<file path="config.mk">
export PLATFORM = asap7
export DESIGN_NAME = uart_tx_engine
export DESIGN_NICKNAME = d
export VERILOG_FILES = /design/src/rtl/uart_pkg.sv /design/src/rtl/uart_baud_counter.sv /design/src/rtl/uart_tx_engine.sv
export SDC_FILE = /design/constraint.sdc
export NUM_CORES = 1
export LEC_CHECK = 0
export BUFFER_PORTS_ARGS = -buffer_cell BUFx2_ASAP7_75t_R
export CAP_MARGIN = 20
export CORE_MARGIN = 1
export CORE_UTILIZATION = 30
export CORNER = BC
export DETAILED_ROUTE_END_ITERATION = 7
export PLACE_DENSITY = 0.46
export SLEW_MARGIN = 20
export SYNTH_ARGS = -nofsm -noshare
export SYNTH_HDL_FRONTEND = slang
export SYNTH_SLANG_ARGS = --single-unit
</file>
<file path="constraint.sdc">
# times in ps, capacitances in fF
create_clock -name clk -period 290 [get_ports clk]
set_clock_uncertainty 20 [all_clocks]
set_input_delay 14.5 -clock clk [delete_from_list [all_inputs] [get_ports clk]]
set_output_delay 14.5 -clock clk [all_outputs]
set_load 1 [all_outputs]
</file>
<file path="src/rtl/uart_pkg.sv">
// uart_pkg: shared UART state encoding, parity selectors and default baud divisor
package uart_pkg;
   typedef enum logic [2:0] {IDLE, FETCH, START, DATA, PARITY, STOP} uart_tx_state_t;
   localparam logic PAR_EVEN = 1'b0;
   localparam logic PAR_ODD  = 1'b1;
   localparam int DEFAULT_CLKS_PER_BIT = 868;
endpackage

</file>
<file path="src/rtl/uart_baud_counter.sv">
// uart_baud_counter: free-running 0..CLKS-1 counter with synchronous clear and terminal-count tick
module uart_baud_counter #(
   parameter int CLKS = 868
) (
   input  logic clk,
   input  logic rst,
   input  logic clear,
   output logic tick
);
   localparam int W = (CLKS > 1) ? $clog2(CLKS) : 1;
   localparam logic [W-1:0] LAST = W'(CLKS - 1);
   logic [W-1:0] cnt_q, cnt_d;
   assign tick = (cnt_q == LAST);
   always_comb cnt_d = (clear || tick) ? '0 : cnt_q + 1'b1;
   always_ff @(posedge clk or negedge rst) begin
      if (!rst) cnt_q <= '0;
      else cnt_q <= cnt_d;
   end
endmodule

</file>
<file path="src/rtl/uart_tx_engine.sv">
// uart_tx_engine: UART transmit framer popping bytes from a registered-read FIFO
module uart_tx_engine
   import uart_pkg::*;
#(
   parameter int CLKS_PER_BIT = DEFAULT_CLKS_PER_BIT,
   parameter int DATA_BITS    = 8,
   parameter int PARITY_EN    = 0,
   parameter int PARITY_ODD   = 0,
   parameter int STOP_BITS    = 1
) (
   input  logic                 clk,
   input  logic                 rst,
   input  logic                 tx_en,
   input  logic                 fifo_empty,
   input  logic [DATA_BITS-1:0] fifo_rdata,
   output logic                 fifo_rd_en,
   output logic                 tx,
   output logic                 tx_busy,
   output logic                 tx_done
);
   localparam int BW = $clog2(DATA_BITS);
   localparam logic [BW-1:0] LAST_DATA = BW'(DATA_BITS - 1);
   localparam logic [BW-1:0] LAST_STOP = BW'(STOP_BITS - 1);
   localparam logic PAR_INIT = (PARITY_ODD != 0) ? PAR_ODD : PAR_EVEN;
   uart_tx_state_t state_q, state_d;
   logic [DATA_BITS-1:0] shift_q, shift_d;
   logic [BW-1:0] bit_q, bit_d;
   logic par_q, par_d, rd_en_q, rd_en_d, tx_q, tx_d, busy_q, busy_d, done_q, done_d;
   logic tick, clear;
   assign clear = (state_q == IDLE) || (state_q == FETCH);
   uart_baud_counter #(.CLKS(CLKS_PER_BIT)) u_baud (
      .clk   (clk),
      .rst   (rst),
      .clear (clear),
      .tick  (tick)
   );
   // Pop decision is registered one cycle ahead so the strobe lands in the IDLE cycle itself;
   // the FIFO is only drained by us, so a non-empty sample cannot turn stale in between.
   always_comb begin
      state_d = state_q;
      shift_d = shift_q;
      bit_d   = bit_q;
      par_d   = par_q;
      rd_en_d = 1'b0;
      done_d  = 1'b0;
      case (state_q)
         IDLE: begin
            if (rd_en_q) state_d = FETCH;
            else rd_en_d = tx_en && !fifo_empty;
         end
         FETCH: begin
            shift_d = fifo_rdata;
            par_d   = (^fifo_rdata) ^ PAR_INIT;
            bit_d   = '0;
            state_d = START;
         end
         START: state_d = tick ? DATA : START;
         DATA: begin
            if (tick) begin
               shift_d = shift_q >> 1;
               bit_d   = bit_q + 1'b1;
               if (bit_q == LAST_DATA) begin
                  bit_d   = '0;
                  state_d = (PARITY_EN != 0) ? PARITY : STOP;
               end
            end
         end
         PARITY: state_d = tick ? STOP : PARITY;
         STOP: begin
            if (tick) begin
               bit_d = bit_q + 1'b1;
               if (bit_q == LAST_STOP) begin
                  bit_d   = '0;
                  state_d = IDLE;
                  done_d  = 1'b1;
                  rd_en_d = tx_en && !fifo_empty;
               end
            end
         end
         default: state_d = IDLE;
      endcase
      tx_d   = (state_d == START) ? 1'b0 : (state_d == DATA) ? shift_d[0] : (state_d == PARITY) ? par_d : 1'b1;
      busy_d = (state_d != IDLE) || (rd_en_d && !done_d);
   end
   always_ff @(posedge clk or negedge rst) begin
      if (!rst) begin
         state_q <= IDLE;
         shift_q <= '0;
         bit_q   <= '0;
         par_q   <= 1'b0;
         rd_en_q <= 1'b0;
         tx_q    <= 1'b1;
         busy_q  <= 1'b0;
         done_q  <= 1'b0;
      end else begin
         state_q <= state_d;
         shift_q <= shift_d;
         bit_q   <= bit_d;
         par_q   <= par_d;
         rd_en_q <= rd_en_d;
         tx_q    <= tx_d;
         busy_q  <= busy_d;
         done_q  <= done_d;
      end
   end
   assign fifo_rd_en = rd_en_q;
   assign tx         = tx_q;
   assign tx_busy    = busy_q;
   assign tx_done    = done_q;
endmodule

</file>
==> results of run 1 <==
synthesized netlist by cell type (3+ instances only):
library cell / instances
NAND2x1: 11
OR5x1: 3
NOR3x1: 3
AND2x2: 9
OR2x2: 5
XOR2x2: 3
AO21x1: 13
OAI21x1: 4
INVx1: 25
OR3x1: 8
NOR2x1: 6
AND3x1: 8
OR4x1: 5
BUFx2: 6
DFFASRHQNx1: 29
XNOR2x2: 7
AO22x1: 7
OA21x2: 5
report_power, final:
group	switching [mW]	internal [mW]	leakage [nW]
Sequential	0.0426	0.194	3.24
Clock	0.0545	0.0738	0.718
Combinational	0.0916	0.119	11.4
Total	0.189	0.387	15.4
path summary, 6_finish.rpt:
| path | endpoint | slack, ps | cells after the start |
|---|---|---|---|
| max | bit_q[1] | 40 | 6 |
| min | u_baud.cnt_q[9] | 3 | 4 |
| max reg2reg | bit_q[1] | 40 | 6 |
| min reg2reg | par_q | 27 | 2 |
| max in group asynchronous | tx | 199 | 4 |
| min in group clk | shift_q[5] | 5 | 5 |
stage by stage:
step | hold slack (ps) | instances | power [mW] | worst slack [ps] | util, %
after floorplan | -31.29 | 200 | 0.4200 | 52.49 | -
after global placement | 13.75 | 275 | 0.4440 | 44.29 | 35.29
after detailed placement | 13.41 | 275 | 0.4437 | 42.25 | 35.29
after CTS | 3.663 | 307 | 0.5796 | 39.62 | 38.61
after global routing | 4.109 | 307 | 0.5965 | 33.40 | 38.61
final | 2.758 | 307 | 0.5760 | 40.28 | 38.61
layer usage:
| metal | routed length [um] | share of wire (%) | GRT usage [%] |
|---|---|---|---|
| M2 | 186 | 42 | 10.54 |
| M3 | 221 | 50 | 9.167 |
| M4 | 18 | 4.1 | 1.347 |
| M5 | 13 | 3.0 | 1.843 |
| M6 | 0 | 0 | 0 |
| M7 | 0 | 0 | 0 |
logic make-up (layout without fill, tap and decap cells):
| kind of cell | Yosys count | in the layout | synth area share (%) |
|---|---|---|---|
| AO/OA/AOI/OAI | 36 | 36 | 16.27 |
| AND/OR/NAND/NOR | 61 | 61 | 23.84 |
| flip-flops | 29 | 29 | 44.93 |
| other | 1 | 29 | 0.1788 |
| buffers and inverters | 34 | 75 | 7.688 |
| XOR/XNOR | 10 | 10 | 6.555 |
| adder cells (fa/ha/maj) | 1 | 1 | 0.5364 |
layout make-up:
class                   instances  share of cell area (%)
multi-input cells             108                   37.45
flip-flops and latches         29                   35.65
tie cells                      29                   4.113
clock buffers                   8                   2.931
inverters                      25                   3.546
well taps                      66                   6.241
repair buffers                 42                   10.07
sequential cells by signal, indices dropped and copies added (netlist names):
register	flops
shift_q	8
tx_done	1
par_q	1
fifo_rd_en	1
u_baud.cnt_q	10
state_q	3
tx_busy	1
tx	1
bit_q	3
critical path, stage by stage, from the launching register on:
cell and delay [ps]:
DFFASRHQNx1 54, OR3x1 27, OR4x2 40, OA21x2 32
OR3x1 32, OA21x2 22, AOI21x1 8
timing repair:
item	in CTS	in global routing
hold buffers	24	0
setup buffers	0	0
hold endpoints to repair	38	0
==> run_results.csv, run 1 <==
group,metric,value,unit
outcome,status,"finished clean",
grt,overflow,0,
drt,via_per_inst,5.560,
power_and_ir_drop,peakVddDrop,3554,uV
drt,vias,1707,
clocking,clkSinkCount,29,
floorplanning,ios,16,
sta,fmax,4004,MHz
setup_path,critPathLaunchType,"flop",
finish,final_nets,252,
sta,fin_crit_sh,86.11,%
place,place_area,28.18,um^2
grt,first_global_vias,1604,
logic_synthesis,ys.flop_type,"DFFASRHQNx1",
finish,final_area,30.84,um^2
sta,fin_setup_tns,0,ps
sta,setup_violations,0,
finish,final_layout_size_suffix_gt1_share,36.10,%
logic_synthesis,ys_ff_latch,29,
sta,hold_viol,0,
floorplanning,core,79.87,um^2
logic_synthesis,synth_top_area_share,44.93,%
place,gp_congestion,0.5087,
min_path,hp-class,"in2async",
drt,wl,440,um
setup_path,critPathArrivalTime,254,ps
floorplanning,die_area,121.7,um^2
finish,fillers,415,
setup_path,r2r-start,"u_baud.cnt_q[5]",
sta,max-slew-margin-rel,69.41,%
power_and_ir_drop,leakage,15.36,nW
clocking,cts_made_buffers,5,
finish,final_cell_mix,"BUFx2 (45), DFFASRHQNx1 (29), TIEHIx1 (29), INVx1 (25), AO21x1 (13)",
sta,worst_pin_slew,97.89,ps
drt,routedWlPerCell,1.433,um
grt,grt_first_pass_wirelength,717,um
drt,ant_nets,0,
clocking,clock_latency,37,ps
sta,post-route-min-period,249.7,ps
sta,slew_viol_final,0,
grt,grt_max_degree,30,
setup_path,cp_max_fo,12,
logic_synthesis,synth_top_cell_by_area,"DFFASRHQNx1",
finish,area_growth,26.04,%
setup_path,required,294,ps
clocking,tritoncts,"built",
setup_path,critPathKind,"reg2reg",
place,io_buffers,15,
drt,firstDrtPassIters,3,
floorplanning,start_util,30.63,%
floorplanning,die_y,11.03,um
logic_synthesis,synthCells,172,
finish,diodes,0,
floorplanning,die_w,11.03,um
drt,drt_iter0_markers,61,
logic_synthesis,netlist_area,24.47,um^2
logic_synthesis,synthArstFlopShare,100.0,%
clocking,clk_pin_slew,21,ps
floorplanning,rows,33,
clocking,htree_levels,2,
finish,multi_input_area,11.55,um^2
place,dp_hpwl,311,um
clocking,post_cts_resized,0,
logic_synthesis,synth_area_leaders,"DFFASRHQNx1 (45%), AO21x1 (4.6%), XNOR2x2 (4.6%)",
logic_synthesis,synthDistinctLibCells,31,
grt,track_usage,4.679,%
sta,rsz0062_at_grt,"false",
clocking,cts_buffer_depth,2,
setup_path,cp-end-kind,"flop",
logic_synthesis,yosys_warnings,1,
clocking,clock-root-buffer,"BUFx2",
setup_path,crit_start,"u_baud.cnt_q[5]",
logic_synthesis,ys_seq_area_share,44.93,%
power_and_ir_drop,powerDensity,18680,mW/mm^2
finish,layout_commonest_cell,"BUFx2",
finish,ff_latch_area,10.99,um^2
drt,drc,0,
job,max_cap_violations,0,
logic_synthesis,syn_avg_cell_area,0.1422,um^2
Power figures use the tool's default switching activity.
==> run 2: changes to the inputs <==
- ABC_AREA: not set -> 1
- CORE_ASPECT_RATIO: not set -> 1.4
- GPL_TIMING_DRIVEN: not set -> 0
==> run 2 against run 1 <==
  * Synthesized cell count up 9.9%
  * Cell count up 14%
  * Sequential share of layout area down 3.5 points
  * First-iteration DRC count down 75%
  * Critical path depth unchanged
  * Wire length up 5.0%
  * Total power up 16%
  * Critical path type unchanged
  * Register-to-register slack better by 32 ps
  * Core utilization up 1.5 points
  * Setup slack better by 32 ps
  * Fmax up 15%
  * Count of clock-buffer cells in the layout down 1
==> run_results.csv, run 2 <==
group,metric,value,unit
logic_synthesis,syn_avg_cell_area,0.1397,um^2
setup_path,crit_start,"u_baud.cnt_q[0]",
finish,layout_commonest_cell,"BUFx2",
sta,fin_setup_tns,0,ps
sta,post-route-min-period,217.8,ps
sta,max-slew-margin-rel,70.59,%
logic_synthesis,synthArstFlopShare,100.0,%
setup_path,cp_common_cell,"AND3x1",
setup_path,reg2reg_slack,72,ps
power_and_ir_drop,leakage,17.31,nW
power_and_ir_drop,combPwrFrac,43.6,%
finish,diodes,0,
finish,regMostFlops,"u_baud.cnt_q",
logic_synthesis,synth_top_cell_by_area,"DFFASRHQNx1",
clocking,postCtsSetupBuffers,0,
floorplanning,core,85.15,um^2
logic_synthesis,yosysMostFrequentCell,"INVx1",
finish,largest_register_ffs,10,
finish,top_regs,"u_baud.cnt_q x10, shift_q x8",
logic_synthesis,ys.flop_type,"DFFASRHQNx1",
drt,wl,462,um
power_and_ir_drop,peakVddDrop,2998,uV
logic_synthesis,synthDistinctLibCells,30,
logic_synthesis,synth_top_area_share,41.63,%
drt,drt_iter0_markers,15,
grt,first_global_vias,1774,
setup_path,critPathKind,"reg2reg",
power_and_ir_drop,powerDensity,19480,mW/mm^2
sta,worst_pin_slew,94.11,ps
clocking,clkSinkCount,29,
sta,hold_viol,0,
power_and_ir_drop,p_clk_share,16.8,%
drt,firstDrtPassIters,3,
logic_synthesis,ys_top_cells_by_count,"INVx1 (36), DFFASRHQNx1 (29), NAND2x1 (18)",
place,placed_cells,312,
finish,stdcell_count,351,
setup_path,regToRegEndpoint,"u_baud.cnt_q[2]",
drt,ant_nets,0,
floorplanning,ios,16,
logic_synthesis,synthCells,189,
setup_path,crit_end,"u_baud.cnt_q[2]",
setup_path,max_stage_delay,53,ps
setup_path,r2r_cells,6,
clocking,cts_made_buffers,5,
sta,fin_crit_sh,75.11,%
sta,setup_violations,0,
finish,fillers,487,
clocking,clock_latency,40,ps
clocking,tritoncts,"built",
drt,vias,1786,
setup_path,critPathLaunchType,"flop",
floorplanning,die_area,130.0,um^2
setup_path,cp-end-kind,"flop",
logic_synthesis,synth_area_leaders,"DFFASRHQNx1 (42%), INVx1 (6.0%), NAND2x1 (6.0%)",
power_and_ir_drop,p_int,398.1,uW
logic_synthesis,ys_seq_area_share,41.63,%
job,max_cap_violations,0,
clocking,post_cts_resized,0,
setup_path,r2r-start,"u_baud.cnt_q[0]",
finish,final_core_util,40.10,%
finish,final_cell_mix,"BUFx2 (48), INVx1 (36), DFFASRHQNx1 (29), TIEHIx1 (29), NAND2x1 (18)",
clocking,hold_buffers,32,
floorplanning,rows,40,
setup_path,critPathArrivalTime,225,ps
grt,grt_first_pass_wirelength,792,um
power_and_ir_drop,p_seq_share,39.6,%
drt,drc,0,
grt,track_usage,4.958,%
logic_synthesis,yosys_warnings,1,
place,place_area,31.06,um^2
floorplanning,start_util,31.01,%
sta,rsz0062_at_grt,"false",
floorplanning,die_w,9.928,um
clocking,cts_buffer_depth,2,
finish,area_growth,29.32,%
clocking,htree_levels,2,
logic_synthesis,ys_ff_latch,29,
logic_synthesis,netlist_area,26.40,um^2
finish,ff_latch_area,10.99,um^2
min_path,hp-class,"in2reg",
grt,overflow,0,
floorplanning,die_y,13.10,um
finish,final_nets,283,
power_and_ir_drop,p_sw_share,40.16,%
setup_path,cp_slowest_cell,"DFFASRHQNx1",
setup_path,cp_max_fo,7,
power_and_ir_drop,power.switching,267.2,uW
drt,routedWlPerCell,1.316,um
finish,final_area,34.15,um^2
place,io_buffers,15,
setup_path,cp_cell_sequence,"NOR2x2, AND3x1, NAND3x1, NAND2x1, INVx1, AND3x1",
clocking,clock-root-buffer,"BUFx4",
power_and_ir_drop,total_power,665.3,uW
place,dp_hpwl,338.5,um
clocking,clk_pin_slew,14,ps
sta,fmax,4591,MHz
finish,multi_input_area,13.31,um^2
setup_path,required,297,ps
grt,grt_max_degree,29,
place,gp_congestion,0.5508,
drt,via_per_inst,5.088,
sta,slew_viol_final,0,
finish,final_layout_size_suffix_gt1_share,32.84,%
outcome,status,"finished clean",
run 2: cell types whose count changed in the layout (fill, tap and decap cells not counted), sizes merged, moves of 6 or more:
cell	change
NOR2	+18
INV	+14
NAND2	+10
AO21	-7
OR3	-7
BUF	+6
OR4	-6
run 2: how the worst min path moves through the flow:
stage	cells after the start	to	start	slack (ps)
finish	6	fifo_rd_en	tx_en	2
detailed placement	2	shift_q[6]	fifo_rdata[6]	11
floorplan	0	tx	rst	-31
global route	6	fifo_rd_en	tx_en	1
global placement	2	shift_q[6]	fifo_rdata[6]	11
CTS	6	fifo_rd_en	tx_en	0.6
run 2: stage by stage:
| step | setup WS [ps] | hold slack, ps |
|---|---|---|
| 2_1_floorplan | 87.03 | -31.29 |
| 3_3_place_gp | 72.69 | 11.40 |
| 3_5_place_dp | 71.44 | 11.48 |
| 4_1_cts | 69.66 | 0.5525 |
| 5_1_grt | 60.64 | 1.456 |
| 6_report | 72.19 | 1.663 |
run 2: worst max-delay path: cells and delay by family, from the launching register on:
family / cells / cell delay, ps
simple gates: 5 / 101
flops: 1 / 53
buf+inv: 1 / 28
run 2: area by class of cell:
cell class	instances	area share, %
sequential	29	32.19
tap	80	6.832
inverter	39	5.167
buffer	2	0.8540
timing repair buffer	47	10.03
clock buffer	7	2.220
tie	29	3.715
multi-input combinational	118	38.98
run 2: kinds of logic (layout without fill, tap and decap cells):
| kind of cell | Yosys count | count (layout) | share of synthesized area, % |
|---|---|---|---|
| AOI/OAI and AO/OA | 32 | 32 | 13.91 |
| xor gates and xnor gates | 8 | 8 | 4.914 |
| buffers and inverters | 41 | 95 | 7.786 |
| DFF | 29 | 29 | 41.63 |
| other | 1 | 29 | 0.1657 |
| and+or+nand+nor | 78 | 78 | 31.58 |
run 2: power groups by stage:
stage	sequential, mW	clock (mW)	combinational [mW]
4_1_cts	0.265	0.115	0.293
2_1_floorplan	0.262	0	0.241
5_1_grt	0.268	0.120	0.307
6_report	0.264	0.112	0.290
3_5_place_dp	0.268	0	0.273
3_3_place_gp	0.267	0	0.273
run 2: per-layer routing:
metal | up-vias | part of all wire [%] | global-route usage (%) | routed length (um)
M7 | - | 0 | 0 | 0
M6 | 0 | 0 | 0 | 0
M5 | 0 | 4.3 | 2.074 | 20
M4 | 20 | 5.2 | 1.562 | 24
M3 | 53 | 52 | 10.73 | 238
M2 | 985 | 39 | 9.797 | 179
M1 | 728 | - | - | -
==> run 3: changes to the inputs <==
- ABC_AREA: 1 -> 0
- PLACE_DENSITY: 0.46 -> 0.47
- clock period: 290 -> 177 ps (I/O delays scaled with it)
==> run 3 against run 2 <==
  * Global-route usage grew 0.33 points
  * Worst hold slack worse by 1.2 ps
  * Wire length up 3.9%
  * The flow now finishes with violations (setup timing)
  * First-iteration DRC count grew 33%
==> run_results.csv, run 3 (synthesis gave the netlist of run 1 again) <==
group,metric,value,unit
drt,firstDrtPassIters,2,
power_and_ir_drop,powerDensity,28820,mW/mm^2
floorplanning,rows,39,
sta,fmax,4329,MHz
finish,final_nets,281,
power_and_ir_drop,leakage,19.70,nW
grt,grt_max_degree,30,
finish,regMostFlops,"u_baud.cnt_q",
sta,slew_viol_final,0,
setup_path,cp-end-kind,"flop",
floorplanning,die_w,9.632,um
drt,vias,1838,
floorplanning,die_y,12.69,um
finish,ff_latch_area,10.99,um^2
drt,drc,0,
grt,use_m3,12.10,%
grt,grt_use_m2,9.835,%
drt,ant_nets,0,
floorplanning,ios,16,
outcome,violations,"setup timing",
sta,worst_pin_slew,97.95,ps
finish,area_growth,40.47,%
sta,layout_setup_ws,-53.98,ps
floorplanning,die_area,122.2,um^2
grt,grt_first_pass_wirelength,808,um
grt,m4_usage,1.555,%
finish,final_area,34.37,um^2
grt,first_global_vias,1829,
outcome,status,"finished, violations left",
power_and_ir_drop,combPwrFrac,47.4,%
setup_path,required,190,ps
clocking,cts_made_buffers,5,
floorplanning,start_util,30.73,%
sta,fin_crit_sh,130.5,%
drt,routedWlPerCell,1.383,um
clocking,clk_pin_slew,20,ps
place,gp_congestion,0.5310,
clocking,clock-root-buffer,"BUFx2",
setup_path,cp_max_fo,5,
clocking,tritoncts,"built",
job,max_cap_violations,0,
finish,diodes,0,
setup_path,critPathLaunchType,"flop",
setup_path,critPathKind,"reg2reg",
drt,drt_iter0_markers,20,
place,place_area,29.50,um^2
finish,top_regs,"u_baud.cnt_q x10, shift_q x8",
power_and_ir_drop,power.switching,327.1,uW
finish,multi_input_area,12.03,um^2
clocking,clock_latency,36,ps
power_and_ir_drop,p_clk_share,15.3,%
power_and_ir_drop,p_seq_share,37.3,%
finish,final_cell_mix,"BUFx2 (54), DFFASRHQNx1 (29), TIEHIx1 (29), INVx1 (23)",
sta,post-route-min-period,231.0,ps
sta,hold_viol,0,
floorplanning,core,79.61,um^2
power_and_ir_drop,peakVddDrop,5430,uV
power_and_ir_drop,p_sw_share,33.04,%
grt,overflow,0,
sta,setup_violations,28,
finish,fillers,429,
clocking,htree_levels,2,
drt,via_per_inst,5.297,
drt,wl,480,um
sta,rsz0062_at_grt,"true",
finish,final_layout_size_suffix_gt1_share,46.84,%
place,io_buffers,15,
grt,track_usage,5.293,%
power_and_ir_drop,total_power,990.2,uW
clocking,cts_buffer_depth,2,
finish,layout_commonest_cell,"BUFx2",
clocking,clkSinkCount,29,
min_path,hp-class,"in2async",
finish,largest_register_ffs,10,
grt,grt_busiest_layer,"M3",
setup_path,critPathArrivalTime,244,ps
power_and_ir_drop,p_int,663.1,uW
place,dp_hpwl,325.7,um
sta,max-slew-margin-rel,69.39,%
run 3: critical path, cell delays in order, from the launching register on:
cell and delay [ps]:
DFFASRHQNx1 50, OR3x1 26, OR4x2 35, OR5x1 33, AO21x2 21, OA211x2 27, AO21x1 16
run 3: cell type report:
class                      instances  area share, %
buffer                             6          1.739
clock buffer                       7          1.782
inverter                          25          3.267
tap                               78          6.619
tie                               29          3.691
sequential                        29          31.99
multi-input combinational        108          35.00
timing repair buffer              65          15.91
run 3: worst paths after layout:
| kind | from | end | slack (ps) | cells past startpoint |
|---|---|---|---|---|
| max | u_baud.cnt_q[1] | tx | -54 | 6 |
| min | rst | state_q[1] | 0.5 | 4 |
| max reg2reg | u_baud.cnt_q[1] | tx | -54 | 6 |
| min reg2reg | par_q | par_q | 27 | 2 |
| max in group asynchronous | rst | tx | 96 | 4 |
| min in group clk | fifo_empty | fifo_rd_en | 3 | 6 |
run 3: per-stage QoR:
stage | setup TNS [ps] | util, % | hold slack (ps) | cells | worst slack [ps]
finish | -815.2 | 43.17 | 0.4679 | 347 | -53.98
global route | -991.9 | 43.17 | 1.145 | 347 | -61.19
CTS | -1075 | 42.91 | 1.060 | 345 | -61.51
detailed placement | -960.6 | 37.05 | 8.247 | 293 | -63.67
global placement | -961.6 | 37.05 | 8.185 | 293 | -63.87
floorplan | -701.6 | - | -36.94 | 200 | -55.19
run 3: power by group through the flow:
stage / logic, mW / clock network, mW / registers (mW)
3_5_place_dp: 0.370 / 0 / 0.383
2_1_floorplan: 0.333 / 0 / 0.376
3_3_place_gp: 0.369 / 0 / 0.383
6_report: 0.469 / 0.152 / 0.369
5_1_grt: 0.492 / 0.164 / 0.375
4_1_cts: 0.465 / 0.156 / 0.372
run 3: metal layers:
layer	vias to the layer above	routed length [um]
M1	734	-
M2	1032	163
M3	58	275
M4	14	25
M5	0	15
M6	0	0
M7	-	0
run 3: repair_timing:
item                                   CTS  global route
cloned                                   1             0
setup buffers                           16             5
setup endpoints to repair               27            29
gates resized for setup                 16             8
endpoints found under the hold margin   39             0
hold buffers                            30             0
pin swaps                               18             9
